[config.mk]
export PLATFORM = asap7
export DESIGN_NAME = iter_divider_flat
export DESIGN_NICKNAME = d
export VERILOG_FILES = /design/src/rtl/iter_divider_if.sv /design/src/rtl/iter_divider.sv /design/src/flat_wrapper.sv
export SDC_FILE = /design/constraint.sdc
export NUM_CORES = 2
export LEC_CHECK = 0
export BUFFER_PORTS_ARGS = -buffer_cell BUFx2_ASAP7_75t_R
export CAP_MARGIN = 5
export CORE_ASPECT_RATIO = 1.75
export CORE_MARGIN = 1
export CORE_UTILIZATION = 35
export CORNER = TC
export CTS_CLUSTER_SIZE = 24
export DETAILED_ROUTE_END_ITERATION = 6
export GPL_ROUTABILITY_DRIVEN = 0
export GPL_TIMING_DRIVEN = 0
export PLACE_DENSITY = 0.56
export RECOVER_POWER = 100
export REMOVE_ABC_BUFFERS = 1
export SYNTH_ARGS = -nofsm -noshare
export SYNTH_HDL_FRONTEND = slang
export SYNTH_SLANG_ARGS = --single-unit
export TNS_END_PERCENT = 10
[constraint.sdc]
# times in ps, capacitances in fF
create_clock -name clk -period 720 [get_ports clk]
set_input_delay 36 -clock clk [delete_from_list [all_inputs] [get_ports clk]]
set_output_delay 36 -clock clk [all_outputs]
set_load 0.5 [all_outputs]
[src/rtl/iter_divider_if.sv]
// Request/response channel between the execute stage and the iterative divider.
// The execute stage is the master; the divider is the slave.
interface iter_divider_if #(
  parameter int REG_W = 64
);
  logic             req_valid;
  logic             req_ready;
  logic             req_signed;
  logic [1:0]       req_bmd;
  logic [REG_W-1:0] req_dividend;
  logic [REG_W-1:0] req_divisor;
  logic             resp_valid;
  logic             resp_ready;
  logic [REG_W-1:0] resp_quot;
  logic [REG_W-1:0] resp_rem;
  logic             resp_div0;
  logic             resp_ovf;

  modport master (
    output req_valid, req_signed, req_bmd, req_dividend, req_divisor, resp_ready,
    input  req_ready, resp_valid, resp_quot, resp_rem, resp_div0, resp_ovf
  );

  modport slave (
    input  req_valid, req_signed, req_bmd, req_dividend, req_divisor, resp_ready,
    output req_ready, resp_valid, resp_quot, resp_rem, resp_div0, resp_ovf
  );
endinterface

[src/rtl/iter_divider.sv]
// Radix-2 restoring divider for MIOP_DIV/MIOP_DIVI: 8/16/32/64-bit operands,
// signed (truncating) or unsigned, one quotient bit per cycle.
module iter_divider #(
  parameter int REG_W = 64
) (
  input  logic          clk,
  input  logic          rstn,
  input  logic          flush,
  iter_divider_if.slave bus
);

  localparam logic [1:0] ST_IDLE = 2'd0;
  localparam logic [1:0] ST_CALC = 2'd1;
  localparam logic [1:0] ST_DONE = 2'd2;

  function automatic logic [6:0] bmd_width(input logic [1:0] bmd);
    case (bmd)
      2'd0:    bmd_width = 7'd8;
      2'd1:    bmd_width = 7'd16;
      2'd2:    bmd_width = 7'd32;
      default: bmd_width = 7'd64;
    endcase
  endfunction

  function automatic logic [REG_W-1:0] bmd_mask(input logic [1:0] bmd);
    case (bmd)
      2'd0:    bmd_mask = {{(REG_W-8){1'b0}},  {8{1'b1}}};
      2'd1:    bmd_mask = {{(REG_W-16){1'b0}}, {16{1'b1}}};
      2'd2:    bmd_mask = {{(REG_W-32){1'b0}}, {32{1'b1}}};
      default: bmd_mask = {REG_W{1'b1}};
    endcase
  endfunction

  // Truncate to the operand width, then sign- or zero-extend from bit W-1.
  function automatic logic [REG_W-1:0] extend(input logic [REG_W-1:0] v,
                                              input logic [1:0] bmd,
                                              input logic sgn);
    logic [REG_W-1:0] m;
    logic [REG_W-1:0] top;
    m      = bmd_mask(bmd);
    top    = m ^ (m >> 1);
    extend = (sgn && (|(v & top))) ? (v | ~m) : (v & m);
  endfunction

  logic [1:0]       state_r;
  logic             req_ready_r;
  logic             resp_valid_r;
  logic [REG_W-1:0] resp_quot_r;
  logic [REG_W-1:0] resp_rem_r;
  logic             resp_div0_r;
  logic             resp_ovf_r;

  logic [REG_W-1:0] dvd_r;
  logic [REG_W-1:0] dvs_r;
  logic [REG_W-1:0] rem_r;
  logic [REG_W-1:0] quo_r;
  logic [6:0]       cnt_r;
  logic [1:0]       bmd_r;
  logic             signed_r;
  logic             sgn_q_r;
  logic             sgn_rem_r;
  logic             special_r;
  logic             div0_r;
  logic             ovf_r;

  logic [REG_W-1:0] mask_s;
  logic [REG_W-1:0] top_s;
  logic [REG_W-1:0] dvd_t_s;
  logic [REG_W-1:0] dvs_t_s;
  logic             dvd_neg_s;
  logic             dvs_neg_s;
  logic [REG_W-1:0] dvd_mag_s;
  logic [REG_W-1:0] dvs_mag_s;
  logic [REG_W-1:0] dvd_align_s;
  logic [6:0]       width_s;
  logic             div0_s;
  logic             ovf_s;
  logic [REG_W:0]   rem_sh_s;
  logic [REG_W:0]   diff_s;
  logic             keep_s;
  logic [REG_W-1:0] fin_quot_s;
  logic [REG_W-1:0] fin_rem_s;

  // Operand preparation for a request being accepted in IDLE.
  always_comb begin
    mask_s      = bmd_mask(bus.req_bmd);
    top_s       = mask_s ^ (mask_s >> 1);
    width_s     = bmd_width(bus.req_bmd);
    dvd_t_s     = bus.req_dividend & mask_s;
    dvs_t_s     = bus.req_divisor & mask_s;
    dvd_neg_s   = bus.req_signed & (|(dvd_t_s & top_s));
    dvs_neg_s   = bus.req_signed & (|(dvs_t_s & top_s));
    dvd_mag_s   = dvd_neg_s ? ((-dvd_t_s) & mask_s) : dvd_t_s;
    dvs_mag_s   = dvs_neg_s ? ((-dvs_t_s) & mask_s) : dvs_t_s;
    // Left-align so the operand's MSB is always shifted out of bit REG_W-1.
    dvd_align_s = dvd_mag_s << (7'd64 - width_s);
    div0_s      = (dvs_t_s == {REG_W{1'b0}});
    ovf_s       = bus.req_signed && (dvd_t_s == top_s) && (dvs_t_s == mask_s);
  end

  // One restoring step plus the final sign correction and extension.
  always_comb begin
    rem_sh_s   = {rem_r, dvd_r[REG_W-1]};
    diff_s     = rem_sh_s - {1'b0, dvs_r};
    keep_s     = rem_sh_s[REG_W] | ~diff_s[REG_W];
    fin_quot_s = special_r ? quo_r
                           : extend(sgn_q_r ? -quo_r : quo_r, bmd_r, signed_r);
    fin_rem_s  = special_r ? rem_r
                           : extend(sgn_rem_r ? -rem_r : rem_r, bmd_r, signed_r);
  end

  // Control FSM, iteration datapath and registered response.
  always_ff @(posedge clk or negedge rstn) begin
    if (!rstn) begin
      state_r      <= ST_IDLE;
      req_ready_r  <= 1'b1;
      resp_valid_r <= 1'b0;
      resp_quot_r  <= {REG_W{1'b0}};
      resp_rem_r   <= {REG_W{1'b0}};
      resp_div0_r  <= 1'b0;
      resp_ovf_r   <= 1'b0;
      dvd_r        <= {REG_W{1'b0}};
      dvs_r        <= {REG_W{1'b0}};
      rem_r        <= {REG_W{1'b0}};
      quo_r        <= {REG_W{1'b0}};
      cnt_r        <= 7'd0;
      bmd_r        <= 2'd0;
      signed_r     <= 1'b0;
      sgn_q_r      <= 1'b0;
      sgn_rem_r    <= 1'b0;
      special_r    <= 1'b0;
      div0_r       <= 1'b0;
      ovf_r        <= 1'b0;
    end else if (flush) begin
      state_r      <= ST_IDLE;
      req_ready_r  <= 1'b1;
      resp_valid_r <= 1'b0;
    end else begin
      case (state_r)
        ST_IDLE: begin
          if (bus.req_valid) begin
            state_r     <= ST_CALC;
            req_ready_r <= 1'b0;
            bmd_r       <= bus.req_bmd;
            signed_r    <= bus.req_signed;
            sgn_q_r     <= dvd_neg_s ^ dvs_neg_s;
            sgn_rem_r   <= dvd_neg_s;
            dvd_r       <= dvd_align_s;
            dvs_r       <= dvs_mag_s;
            // Exceptional results are preloaded and emitted one cycle later.
            if (div0_s) begin
              special_r <= 1'b1;
              div0_r    <= 1'b1;
              ovf_r     <= 1'b0;
              cnt_r     <= 7'd0;
              quo_r     <= {REG_W{1'b1}};
              rem_r     <= extend(dvd_t_s, bus.req_bmd, bus.req_signed);
            end else if (ovf_s) begin
              special_r <= 1'b1;
              div0_r    <= 1'b0;
              ovf_r     <= 1'b1;
              cnt_r     <= 7'd0;
              quo_r     <= extend(top_s, bus.req_bmd, 1'b1);
              rem_r     <= {REG_W{1'b0}};
            end else begin
              special_r <= 1'b0;
              div0_r    <= 1'b0;
              ovf_r     <= 1'b0;
              cnt_r     <= width_s;
              quo_r     <= {REG_W{1'b0}};
              rem_r     <= {REG_W{1'b0}};
            end
          end else begin
            req_ready_r <= 1'b1;
          end
        end
        ST_CALC: begin
          if (cnt_r != 7'd0) begin
            rem_r <= keep_s ? diff_s[REG_W-1:0] : rem_sh_s[REG_W-1:0];
            quo_r <= {quo_r[REG_W-2:0], keep_s};
            dvd_r <= dvd_r << 1;
            cnt_r <= cnt_r - 7'd1;
          end else begin
            state_r      <= ST_DONE;
            resp_valid_r <= 1'b1;
            resp_quot_r  <= fin_quot_s;
            resp_rem_r   <= fin_rem_s;
            resp_div0_r  <= div0_r;
            resp_ovf_r   <= ovf_r;
          end
        end
        ST_DONE: begin
          if (bus.resp_ready) begin
            state_r      <= ST_IDLE;
            resp_valid_r <= 1'b0;
            req_ready_r  <= 1'b1;
          end else begin
            resp_valid_r <= 1'b1;
          end
        end
        default: begin
          state_r      <= ST_IDLE;
          req_ready_r  <= 1'b1;
          resp_valid_r <= 1'b0;
        end
      endcase
    end
  end

  assign bus.req_ready  = req_ready_r;
  assign bus.resp_valid = resp_valid_r;
  assign bus.resp_quot  = resp_quot_r;
  assign bus.resp_rem   = resp_rem_r;
  assign bus.resp_div0  = resp_div0_r;
  assign bus.resp_ovf   = resp_ovf_r;

endmodule
[src/flat_wrapper.sv]
// flat-port wrapper written by rule: the top's interface ports become plain ports
module iter_divider_flat 
#(
  parameter int REG_W = 64
)
  (clk, rstn, flush, bus_req_valid, bus_req_signed, bus_req_bmd, bus_req_dividend, bus_req_divisor, bus_resp_ready, bus_req_ready, bus_resp_valid, bus_resp_quot, bus_resp_rem, bus_resp_div0, bus_resp_ovf);
  iter_divider_if #(.REG_W(REG_W)) bus_i ();
  input  logic clk;
  input  logic rstn;
  input  logic flush;
  input wire logic [$bits(bus_i.req_valid)-1:0] bus_req_valid;
  input wire logic [$bits(bus_i.req_signed)-1:0] bus_req_signed;
  input wire logic [$bits(bus_i.req_bmd)-1:0] bus_req_bmd;
  input wire logic [$bits(bus_i.req_dividend)-1:0] bus_req_dividend;
  input wire logic [$bits(bus_i.req_divisor)-1:0] bus_req_divisor;
  input wire logic [$bits(bus_i.resp_ready)-1:0] bus_resp_ready;
  output wire logic [$bits(bus_i.req_ready)-1:0] bus_req_ready;
  output wire logic [$bits(bus_i.resp_valid)-1:0] bus_resp_valid;
  output wire logic [$bits(bus_i.resp_quot)-1:0] bus_resp_quot;
  output wire logic [$bits(bus_i.resp_rem)-1:0] bus_resp_rem;
  output wire logic [$bits(bus_i.resp_div0)-1:0] bus_resp_div0;
  output wire logic [$bits(bus_i.resp_ovf)-1:0] bus_resp_ovf;
  assign bus_i.req_valid = bus_req_valid;
  assign bus_i.req_signed = bus_req_signed;
  assign bus_i.req_bmd = bus_req_bmd;
  assign bus_i.req_dividend = bus_req_dividend;
  assign bus_i.req_divisor = bus_req_divisor;
  assign bus_i.resp_ready = bus_resp_ready;
  assign bus_req_ready = bus_i.req_ready;
  assign bus_resp_valid = bus_i.resp_valid;
  assign bus_resp_quot = bus_i.resp_quot;
  assign bus_resp_rem = bus_i.resp_rem;
  assign bus_resp_div0 = bus_i.resp_div0;
  assign bus_resp_ovf = bus_i.resp_ovf;
  iter_divider #(.REG_W(REG_W)) u_core (.clk(clk), .rstn(rstn), .flush(flush), .bus(bus_i));
endmodule
==> impl.org <==
** Placement
- Once detailed placement completed, the half-perimeter wirelength came to 13300 um.
- Post-place setup slack :: -104 ps
- In this run the cell area measured after placement is 562 um2.
- Count of input and output buffers :: 267

** Run status
- Status :: finished with violations
- The final reports fail on slew limit.

** Logic synthesis
- The average instance in the mapped netlist occupies 0.130 um2.
- Portion of the post-synthesis area used by sequential elements :: 0.299
- Count of different cell masters after synthesis :: 52
- Post-synth ARST share :: 1.00
- Top post-synthesis cells by area :: DFFASRHQNx1_ASAP7_75t_R, XNOR2x2_ASAP7_75t_R, AO21x1_ASAP7_75t_R
- Largest area contributor in the synthesized netlist :: DFFASRHQNx1_ASAP7_75t_R
- In the synthesized netlist the dominant register cell turns out to be DFFASRHQNx1_ASAP7_75t_R.
- List of most frequent post-synthesis cells :: AO21x1_ASAP7_75t_R, DFFASRHQNx1_ASAP7_75t_R, INVx1_ASAP7_75t_R
- Counting flops and latches in the post-synthesis netlist gives 405.
- Count of warnings emitted by yosys :: 1
- Area share of the leading cell type in the synthesized netlist :: 0.299
- In this run the cell area of the synthesized design comes to 513 um2.
- Counting every instance in the synthesized netlist gives 3950.
- Count leader, synth :: AO21x1_ASAP7_75t_R

** Clock tree
- The root buffer cell chosen for the clock tree is BUFx16f_ASAP7_75t_R.
- The later pin in the worst-skew pair is clocked with a latency of 93 ps.
- Inserted Clock Buffers :: 24
- Number of sinks on the clock net :: 405
- Clock transition at the registers of the reported paths :: 18 ps
- Clock tree from TritonCTS :: built
- Counting along the longest clock path gives a buffer depth of 3.
- Max H-tree Level :: 1

** Min path
- The worst hold path belongs to the class input port to register.

** Detailed routing
- Dividing the detail-routed via count by the number of cells gives 8.20.
- In the routed design, unresolved DRC markers number 0.
- The first routing iteration left 881 violations.
- ANT nets after route :: 0
- DRT Wirelength :: 16800 um
- Across all layers, the routed design uses 41800 vias.
- After detailed routing, the average wire length per cell comes to 3.30 um.
- The first detailed-routing pass ran for 4 iterations.

** Power
- Dividing total power by cell area gives a power density of 9690 nW/um2.
- IR analysis of the VDD net gives a maximum drop of 3.53 mV.
- Total design power :: 5.66 mW
- Static leakage power :: 438 nW

** Setup path
- Data arrival time of the critical path :: 798 ps
- Nature of the critical path endpoint :: register
- Worst Path Max Fanout :: 37
- Crit Path Category :: input port to register
- Startpoint class of the critical path :: input port
- Req. time, crit path :: 801 ps
- For flop-to-flop paths, the worst setup slack is 20 ps.

** Cells and area
- Post-route design area :: 584 um2
- Area Overhead vs Synth :: 13.7%
- Final net count :: 4751
- Count of fill cells added during filler insertion :: 7480
- Share of final-layout standard cells stronger than drive strength 1 :: 0.403
- The number of antenna diodes in the final layout is 0.

** STA
- Final worst setup slack :: 3.26 ps
- Share of the clock period used by the worst path :: 0.995
- Setup repair after global routing left no endpoint under its margin.
- The number of hold violations in the final report is 0.
- Counting I/O delays and the setup requirement, the final critical path takes 717 ps.
- Worst-case headroom to the max-slew limit :: -0.387
- Maximum achievable frequency :: 1400 MHz
- Number of setup violations in the final report :: 0
- Worst clock skew :: 14.2 ps
- At the pin with the least slew margin, the transition time is 444 ps.
- The count of pins over their slew limit is 302.

** Global routing
- The total overflow left after global routing is 0.
- First-pass GRT wire length :: 23800 um
- Entering global routing, the biggest net connects 90 pins.
- Number of global-route vias before repair :: 36600
- Overall fraction of global-route tracks in use :: 0.119

** Floorplan
- Die X-Extent :: 30.9 um
- Area of the core :: 1460 um2
- Initial core utilization :: 0.352
- Die Ht :: 52.7 um
- Io pins :: 268
- The initialized floorplan defines 187 standard-cell rows.
- The floorplan step defined a die boundary enclosing 1630 um2.

** Run
- The tool flagged a number of max-cap violations equal to 0.
## routing by layer
layer,routed length (um),GRT usage
M7,0,0
M6,0,0
M5,584,0.0272
M4,1210,0.0159
M3,9450,0.287
M2,5600,0.241
## metrics by stage
stage	std cells	hold slack, ps	utilization	setup TNS, ps
2_1_floorplan	4049	9.33	-	-289616
3_3_place_gp	4784	56.2	0.371	-669724
3_5_place_dp	4881	42.3	0.385	-5749
4_1_cts	5093	0.466	0.403	0
5_1_grt	5100	5.15	0.400	0
6_report	5100	11.9	0.400	0
## worst max-delay path: stages
cell and delay, ps:
BUFx2_ASAP7_75t_R 37, BUFx2_ASAP7_75t_R 84, BUFx16f_ASAP7_75t_R 48, INVx1_ASAP7_75t_R 67
OA211x2_ASAP7_75t_R 80, AOI211x1_ASAP7_75t_R 52, BUFx2_ASAP7_75t_R 53, BUFx2_ASAP7_75t_R 44
OA21x2_ASAP7_75t_R 29, XOR2x2_ASAP7_75t_R 26, AND2x2_ASAP7_75t_R 27, OR3x1_ASAP7_75t_R 32
OA211x2_ASAP7_75t_R 37, AO21x1_ASAP7_75t_R 33, AO21x1_ASAP7_75t_R 25, OR3x1_ASAP7_75t_R 29
OA21x2_ASAP7_75t_R 24
## worst paths after layout
kind | start | endpoint | cells past startpoint
worst min-delay path | bus_req_dividend[43] | u_core.dvd_r[43] | 4
max in group asynchronous | rstn | u_core.bus.req_ready | 8
worst max register to register | u_core.cnt_r[2] | u_core.dvs_r[6] | 16
worst min register to register | u_core.bus.resp_quot[45] | u_core.bus.resp_quot[45] | 1
worst max-delay path | bus_req_bmd[1] | u_core.dvd_r[57] | 17
min in group asynchronous | rstn | u_core.bus.resp_rem[56] | 5
## cell type report
cell class              count  area, um2  area share
clock inverters            12       1.55     0.00265
flip-flops and latches    405        154       0.263
clock buffers              32       11.1      0.0191
well taps                 468       13.6      0.0234
inverters                 345       15.4      0.0264
multi-input cells        2896        321       0.551
repair buffers            537       49.3      0.0845
tie cells                 405       17.7      0.0303
## cell families after synthesis
family                   Yosys count  synth area share
flip-flops                       405             0.299
AO/OA/AOI/OAI                   1437             0.312
AND/OR/NAND/NOR                 1035             0.185
XOR/XNOR                         396             0.124
adder cells (fa/ha/maj)           26           0.00679
other                              1         0.0000852
buffers and inverters            650            0.0739
## flip-flops by register name (all words and copies together) (netlist names), 2 cells and up
signal,cells
u_core.bmd_r,2
u_core.bus.resp_quot,64
u_core.rem_r,64
u_core.state_r,2
u_core.cnt_r,7
u_core.dvd_r,64
u_core.quo_r,64
u_core.dvs_r,64
u_core.bus.resp_rem,64
## placed cells by master, fill, tap and decap left out, types with 105 or more instances in the layout
cell and count:
XNOR2x2_ASAP7_75t_R 338, BUFx2_ASAP7_75t_R 460, AO221x1_ASAP7_75t_R 105, DFFASRHQNx1_ASAP7_75t_R 405, OA21x2_ASAP7_75t_R 291, TIEHIx1_ASAP7_75t_R 405, AO21x1_ASAP7_75t_R 455, OA211x2_ASAP7_75t_R 163
AND3x1_ASAP7_75t_R 202, AND2x2_ASAP7_75t_R 285, AOI21x1_ASAP7_75t_R 124, INVx1_ASAP7_75t_R 343
## power breakdown
| group | internal, mW | switching [mW] | leakage (nW) |
|---|---|---|---|
| registers | 1.05 | 0.408 | 69.2 |
| logic | 1.98 | 1.60 | 349 |
| clock network | 0.354 | 0.266 | 19.2 |
| total | 3.38 | 2.28 | 438 |
## what timing repair did
item	in CTS	in global routing
pin swaps	4	2
setup endpoints to repair	92	45
resized for setup	7	3
hold buffers	159	0
setup buffers	5	5
gates cloned	4	1
hold endpoints to repair	246	0
Note: power is estimated with default switching activity, not from simulation.
